[src/rtl/branch_resolver.sv]
// In-order branch resolution queue: records predictions, checks outcomes, drives predictor update and fetch redirect.
// Latency: resolve at edge N -> update/redirect pulse in cycle N+1; alloc at edge N is resolvable from cycle N+1.
// Backpressure: alloc_ready drops when the queue is full; a same-cycle resolve does not free a slot for that cycle.
module branch_resolver #(
    parameter int unsigned DEPTH = 8,
    parameter int unsigned CNT_W = 16
) (
    input  logic                       clk,
    input  logic                       rst_n,
    input  logic                       alloc_valid,
    input  logic [31:0]                alloc_pc,
    input  logic                       alloc_pred,
    input  logic [31:0]                alloc_target,
    output logic                       alloc_ready,
    input  logic                       resolve_valid,
    input  logic                       resolve_taken,
    input  logic [31:0]                resolve_target,
    output logic                       update_valid,
    output logic [31:0]                update_pc,
    output logic                       update_taken,
    output logic                       update_correct,
    output logic                       redirect_valid,
    output logic [31:0]                redirect_pc,
    output logic [$clog2(DEPTH):0]     occupancy,
    output logic [CNT_W-1:0]           mispredict_cnt,
    output logic                       resolve_err
);

    localparam int unsigned PW = $clog2(DEPTH);
    localparam int unsigned OW = PW + 1;

    typedef struct packed {
        logic [31:0] pc;
        logic        pred;
        logic [31:0] target;
    } entry_t;

    entry_t             mem_q [DEPTH];
    entry_t             head;
    entry_t             wr_entry;

    logic [PW-1:0]      wptr_q, wptr_d;
    logic [PW-1:0]      rptr_q, rptr_d;
    logic [OW-1:0]      count_q, count_d;

    logic               update_valid_q, update_valid_d;
    logic [31:0]        update_pc_q, update_pc_d;
    logic               update_taken_q, update_taken_d;
    logic               update_correct_q, update_correct_d;
    logic               redirect_valid_q, redirect_valid_d;
    logic [31:0]        redirect_pc_q, redirect_pc_d;
    logic [CNT_W-1:0]   mispredict_cnt_q, mispredict_cnt_d;
    logic               resolve_err_q, resolve_err_d;

    logic               queue_empty;
    logic               do_resolve;
    logic               mispredict;
    logic               do_alloc;

    assign queue_empty = (count_q == '0);
    assign alloc_ready = (count_q != OW'(DEPTH));
    assign head        = mem_q[rptr_q];
    assign do_resolve  = resolve_valid && !queue_empty;
    assign mispredict  = do_resolve &&
                         ((resolve_taken != head.pred) ||
                          (resolve_taken && head.pred && (resolve_target != head.target)));
    // A mispredict flushes the queue, so the same-cycle allocate belongs to the wrong path.
    assign do_alloc    = alloc_valid && alloc_ready && !mispredict;

    always_comb begin
        wr_entry.pc     = alloc_pc;
        wr_entry.pred   = alloc_pred;
        wr_entry.target = alloc_target;
    end

    always_comb begin
        wptr_d           = wptr_q;
        rptr_d           = rptr_q;
        count_d          = count_q;
        update_valid_d   = do_resolve;
        update_pc_d      = update_pc_q;
        update_taken_d   = update_taken_q;
        update_correct_d = update_correct_q;
        redirect_valid_d = mispredict;
        redirect_pc_d    = redirect_pc_q;
        mispredict_cnt_d = mispredict_cnt_q;
        resolve_err_d    = resolve_err_q | (resolve_valid && queue_empty);

        if (do_resolve) begin
            update_pc_d      = head.pc;
            update_taken_d   = resolve_taken;
            update_correct_d = !mispredict;
        end

        if (mispredict) begin
            rptr_d           = wptr_q;
            count_d          = '0;
            redirect_pc_d    = resolve_taken ? resolve_target : (head.pc + 32'd4);
            mispredict_cnt_d = mispredict_cnt_q + CNT_W'(1);
        end else begin
            wptr_d  = wptr_q + PW'(do_alloc);
            rptr_d  = rptr_q + PW'(do_resolve);
            count_d = count_q + OW'(do_alloc) - OW'(do_resolve);
        end
    end

    // Entry storage carries no reset; only the pointers define what is valid.
    always_ff @(posedge clk) begin
        if (do_alloc) begin
            mem_q[wptr_q] <= wr_entry;
        end
    end

    always_ff @(posedge clk or negedge rst_n) begin
        if (!rst_n) begin
            wptr_q           <= '0;
            rptr_q           <= '0;
            count_q          <= '0;
            update_valid_q   <= 1'b0;
            update_pc_q      <= '0;
            update_taken_q   <= 1'b0;
            update_correct_q <= 1'b0;
            redirect_valid_q <= 1'b0;
            redirect_pc_q    <= '0;
            mispredict_cnt_q <= '0;
            resolve_err_q    <= 1'b0;
        end else begin
            wptr_q           <= wptr_d;
            rptr_q           <= rptr_d;
            count_q          <= count_d;
            update_valid_q   <= update_valid_d;
            update_pc_q      <= update_pc_d;
            update_taken_q   <= update_taken_d;
            update_correct_q <= update_correct_d;
            redirect_valid_q <= redirect_valid_d;
            redirect_pc_q    <= redirect_pc_d;
            mispredict_cnt_q <= mispredict_cnt_d;
            resolve_err_q    <= resolve_err_d;
        end
    end

    assign update_valid   = update_valid_q;
    assign update_pc      = update_pc_q;
    assign update_taken   = update_taken_q;
    assign update_correct = update_correct_q;
    assign redirect_valid = redirect_valid_q;
    assign redirect_pc    = redirect_pc_q;
    assign occupancy      = count_q;
    assign mispredict_cnt = mispredict_cnt_q;
    assign resolve_err    = resolve_err_q;

endmodule

[config.mk]
export PLATFORM = ihp-sg13g2
export DESIGN_NAME = branch_resolver
export DESIGN_NICKNAME = d
export VERILOG_FILES = /design/src/rtl/branch_resolver.sv
export SDC_FILE = /design/constraint.sdc
export NUM_CORES = 1
export LEC_CHECK = 0
export BUFFER_PORTS_ARGS = -buffer_cell sg13g2_buf_4
export CAP_MARGIN = 0
export CORE_MARGIN = 22
export CORE_UTILIZATION = 50
export DETAILED_ROUTE_END_ITERATION = 7
export GPL_TIMING_DRIVEN = 0
export PLACE_DENSITY = 0.7
export SYNTH_ARGS = -nofsm -noshare
export SYNTH_HDL_FRONTEND = slang
export SYNTH_SLANG_ARGS = --single-unit
[constraint.sdc]
create_clock -name clk -period 5.51 [get_ports clk]
set_clock_uncertainty 0.1 [all_clocks]
set_input_delay 1.102 -clock clk [delete_from_list [all_inputs] [get_ports clk]]
set_output_delay 1.102 -clock clk [all_outputs]
set_load 0.005 [all_outputs]
After elaboration in Yosys (flattened, before gate mapping)
Memories as Yosys holds them, arrays and structs flattened.
Index checks and enable logic that the tools add are counted.
{"block": "totals", "regBits": 95, "ramBits": 520, "input_bits": 102, "out_inout_bits": 90, "elab_cells": 38, "mem_count": 1}
{"memory": "mem_q", "depth": 8, "width": 65, "rd": 1, "rd_clocked_by_memory_dff": 0, "wr": 1, "line_no": "38", "rtl": "entry_t mem_q [DEPTH];"}
{"block": "classes", "addsub": 6, "n_eq_ne": 3, "n_mux": 5, "n_bitwise": 1, "n_reduce_logical": 11}
{"operator": "$add 32x3->32 const B", "n": 1}
{"operator": "$mux 32", "n": 1}
{"operator": "$ne 32x32->1", "n": 1}
{"operator": "$add 16x1->16 const B", "n": 1}
{"operator": "$logic_and 1x1->1", "n": 7}
{"operator": "$add 3x1->3", "n": 2}
{"operator": "$add 4x1->4", "n": 1}
{"operator": "$logic_not 4->1", "n": 1}
{"operator": "$mux 4", "n": 1}
{"operator": "$ne 4x4->1 const B", "n": 1}
{"operator": "$sub 4x1->4", "n": 1}
{"operator": "$mux 3", "n": 1}
{"operator": "$logic_not 1->1", "n": 2}
{"operator": "$mux 1", "n": 2}
{"operator": "$logic_or 1x1->1", "n": 1}
{"operator": "$ne 1x1->1", "n": 1}
{"operator": "$or 1x1->1", "n": 1}

Longest topological paths before layout
An unclocked memory read counts as a cell.
{"block": "logic_depth", "depth_word": 10, "ltp_mapped": 16, "depth_no_buf": 9}

Worst setup path after synthesis
Ideal clock, no wire load.
{"block": "synth_path", "path_type": "input port to flip-flop", "from": "input port resolve_target[4]", "to": "memory mem_q[2][14] in the netlist's numbering", "setup_time_ns": 0.122, "t_arrival_ns": 2.410, "t_required_ns": 5.288, "path_slack_ns": 2.877, "cell_stages": 12, "n_path_buf": 5, "cell_sequence": "xnor2_1 nand4_1 nor4_2 nand4_1 buf_4 a21oi_2 buf_8 and4_1 buf_8 buf_16 buf_16 mux2_1"}
{"block": "synth_via", "elab_chain_len": 8}
{"element": "start: declaration", "line_no": "17", "rtl": "input logic [31:0] resolve_target,"}
{"element": "$ne 32x32->1", "line_no": "66", "rtl": "(resolve_taken && head.pred && (resolve_target != head.target)));"}
{"element": "$logic_and 1x1->1", "line_no": "66"}
{"element": "$logic_or 1x1->1", "line_no": "65", "rtl": "((resolve_taken != head.pred) ||"}
{"element": "$logic_and 1x1->1", "line_no": "64", "rtl": "assign mispredict = do_resolve &&"}
{"element": "$logic_not 1->1", "line_no": "68", "rtl": "assign do_alloc = alloc_valid && alloc_ready && !mispredict;"}
{"element": "$logic_and 1x1->1", "line_no": "68"}
{"element": "$mux 1", "line_no": "109", "rtl": "if (do_alloc) begin"}
{"element": "$mux 1 (not written as such)", "line_no": "110", "rtl": "mem_q[wptr_q] <= wr_entry;"}
{"element": "end: declaration", "line_no": "38"}
No other way between the ends.

Final worst setup path
{"block": "layout_path", "from": "register rptr_q[2]", "to": "memory mem_q[4][18] in the netlist's numbering"}
{"block": "layout_via", "elab_chain_len": 9, "word_cells_on_any_way": 11, "classes_between": "eq/ne: 2; mux: 2; reduce/logical: 6; memory: 1"}
{"element": "start: declaration", "line_no": "43", "rtl": "logic [PW-1:0] rptr_q, rptr_d;"}
{"element": "start signal: assignment", "line_no": "129", "rtl": "rptr_q <= rptr_d;"}
{"element": "$mem_v2 8x65 (*)"}
{"element": "$ne 32x32->1 / $logic_and 1x1->1 (equally long branches)", "line_no": "66"}
{"element": "$logic_and 1x1->1", "line_no": "66"}
{"element": "$logic_or 1x1->1 (*)", "line_no": "65"}
{"element": "$logic_and 1x1->1 (*)", "line_no": "64"}
{"element": "$logic_not 1->1 (*)", "line_no": "68"}
{"element": "$logic_and 1x1->1 (*)", "line_no": "68"}
{"element": "$mux 1 (*)", "line_no": "109"}
{"element": "$mux 1 (not written as such) (*)", "line_no": "110"}
Mark *: on every way between the ends. The rest lies on a longest branch, timed or not.

==> summary.txt <==
Placement
  – IO buf count: 124
  – Placer congestion estimate: 0.5830
  – DP Wirelength: 93160 um
  – Pre-CTS setup slack: -0.04301 ns

GRT
  – Initial antenna violation count: 0
  – Global-route wire length before repair: 168100 um
  – Vias in the first global route: 19.41k
  – GRT overflow: 0
  – Largest net degree at the start of global routing: 17
  – Total Routing Usage GR: 10.77%

Critical path
  – WP data arrival: 5.16 ns
  – Crit path cell chain: buf_16 -> buf_16 -> buf_1 -> buf_16 -> buf_1 -> buf_16 -> buf_2 -> mux2_1 -> xor2_1 -> nor4_1 -> nand4_1 -> buf_4 -> a21oi_2 -> buf_8 -> buf_1 -> and4_1 -> buf_8 -> buf_16 -> buf_1 -> buf_16 -> buf_1 -> mux2_1
  – WS Path Type: reg2reg
  – Worst endpoint required time: 5.63 ns
  – CP Max Fanout: 8
  – CP Capture Type: flop
  – Crit path largest cell delay: 0.45 ns
  – CP dominant cell by count: buf_16
  – Slowest cell on crit path: buf_1
  – Critical Path Source Type: flop

Routing
  – Routed length per instance: 41.47 um
  – DR DRC count: 0
  – Metal2 wire length: 56640 um
  – Pre-antenna DRT Iters: 5
  – Routed WL: 117700 um
  – DRT iter0 DRCs: 789
  – Metal4 WL post-DR: 1841 um
  – Via Count: 17.61k
  – Post-route antenna net violation count: 0
  – Avg Vias per Cell: 6.202
  – Metal3 WL post-DR: 59200 um

Floorplanning
  – Die ar.: 141200 um2
  – Core Rows: 87
  – Initial core utilization: 50.46%
  – Core Area: 109100 um2
  – Ports: 192
  – Die height: 375.8 um
  – Num tapcells: 0
  – Die W: 375.8 um

Power
  – Design Power: 0.02060 W
  – PwrDens: 312.3 nW/um2
  – Maximum vdd drop: 5.467 mV
  – Leak: 3292 nW

STA
  – Max Slew Vio Count: 0
  – Slew @ Worst Pin: 0.5927 ns
  – Min setup slack post-route: 0.4699 ns
  – RSZ-0062 raised after global routing: no
  – Hold WS: 0.1857 ns
  – Max-fanout violation count: 1
  – Fin crit period: 5.040 ns
  – Fmax: 198.4 MHz
  – Fin. Hold Viols: 0
  – Final setup vio count: 0
  – Max-slew headroom: 76.36%
  – Fin crit share: 91.47%

Clock network
  – Hold Buf Count CTS: 0
  – Max clock buf depth: 3
  – CTS tree: done
  – Clk sink count: 615
  – Post_cts resized: 1
  – Root Buffer: buf_16
  – TritonCTS buffer count: 94
  – Post-CTS Setup Inserts: 0
  – Worst skew pair latency: 0.35 ns
  – H-tree levels: 4
  – Clock-pin slew on the worst setup and hold paths: 0.02 ns

Run status
  – Outcome: complete, but fails checks
  – Failing checks: fanout limit

Finish
  – Share of layout cells above drive strength 1: 12.57%
  – Area Overhead vs Synth: 19.84%
  – Ant. Diodes: 0
  – Nets: 2939

Worst hold path
  – Hold Crit Class: reg2reg

Job
  – Max-Cap Viols: 0

Synth
  – Syn Std Cell Area: 55040 um2
  – Post-Synthesis Cells: 1968
  – Register bit count reported by yosys: 615
  – Dominant synthesized flop cell: dfrbpq_1
  – Distinct cells, synth: 36
  – Syn_area_per_cell: 27.97 um2
  – Register area share after synthesis: 54.74%
  – Yosys warnings: 1
## synth_stat cells (8+ instances only)
library cell  instances  area, um2
a21oi_1              11      99.79
and4_1               10      145.2
buf_1                99      718.5
buf_16               63       2858
buf_2                15      136.1
buf_4                11      159.7
buf_8                33      778.4
dfrbpq_1            615      30130
inv_1                22      119.8
mux2_1              664      12050
mux4_1              122       4648
nand2_1              60      435.5
nand2b_1              8      72.58
nand3_1              17      154.2
nand4_1              13      141.5
nor2_1               10      72.58
nor2b_1               9      81.65
nor3_1               22      199.6
o21ai_1              43      390.1
xnor2_1              47      682.2
xor2_1               26      377.4
## worst max-delay path: cells and delay by family (launching register included)
family	cells	cell delay, ns
compound gates	1	0.11
buf+inv	15	3.02
flops	1	0.21
mux	2	0.55
xor+xnor	1	0.13
simple gates	3	0.73
## metrics by stage
stage	std cells	cell area, um2	setup TNS (ns)	utilization [%]
after CTS	2839	65960	0	60.47
final	2839	65960	0	60.47
after detailed placement	2741	61550	-0.04301	56.43
after global routing	2839	65960	0	60.47
after floorplan	2487	58810	0	-
after global placement	2611	60610	0	55.57
## placed cells by master (no fill, tap or decap), drive strengths merged, types with 6 or more instances in the layout
| cell | Yosys | layout |
|---|---|---|
| dfrbpq | 615 | 615 |
| xor2 | 26 | 26 |
| and2 | 7 | 7 |
| a21oi | 13 | 13 |
| nand4 | 13 | 13 |
| nand3 | 17 | 17 |
| nor4 | 9 | 9 |
| a22oi | 6 | 6 |
| nor2 | 10 | 10 |
| inv | 23 | 24 |
| mux2 | 665 | 665 |
| nand2b | 8 | 8 |
| o21ai | 43 | 43 |
| xnor2 | 47 | 47 |
| nor3 | 26 | 26 |
| nor2b | 9 | 9 |
| and4 | 10 | 10 |
| buf | 221 | 572 |
| mux4 | 122 | 122 |
| nand2 | 61 | 61 |
| tiehi | 1 | 520 |
## state kept, by name, indices dropped and copies added, names as in the netlist
signal and cells:
mem_q 520, redirect_pc 32, update_pc 32, mispredict_cnt 16, occupancy 4, rptr_q 3
wptr_q 3, redirect_valid 1, resolve_err 1, update_correct 1, update_taken 1, update_valid 1
## report_power, final
group          internal [W]  switching [W]  total (W)
Clock               0.00256        0.00133    0.00389
Sequential          0.00904       0.000799    0.00984
Combinational       0.00406        0.00280    0.00686
Total                0.0157        0.00493     0.0206
## final cells by class
cell class              count  area (um2)
fillers                  4984       43120
flip-flops and latches    615       30130
multi-input cells        1108       20130
plain buffers             221        4650
clock buffers              97        4400
tie cells                 520        3774
repair buffers            254        2747
inverters                  23       130.6
clock inverters             1       5.443
## worst paths after layout
path                                           end  slack [ns]  cells past startpoint               start
worst max register to register        mem_q[4][18]        0.47                     22           rptr_q[2]
worst min-delay path            mispredict_cnt[15]        0.19                      1  mispredict_cnt[15]
max in group asynchronous        mispredict_cnt[5]        3.26                      6               rst_n
worst max-delay path                  mem_q[4][18]        0.47                     22           rptr_q[2]
worst min register to register  mispredict_cnt[15]        0.19                      1  mispredict_cnt[15]
min in group asynchronous            update_pc[27]        1.30                      3               rst_n
## kinds of logic after synthesis
kind of cell	Yosys count	share of synthesized area, %
mux	787	30.37
flops	615	54.74
buf+inv	244	8.686
simple gates	180	3.062
xor+xnor	73	1.925
compound gates	68	1.206
other cells	1	0.01319
## per-layer routing
metal	vias up	global-route usage [%]	share of wire [%]
Metal4	10	0.1638	1.6
Metal5	-	0	0.042
Metal3	246	19.78	50
Metal2	8411	23.42	48
Metal1	8940	-	-
(Power assumes the default switching activity.)
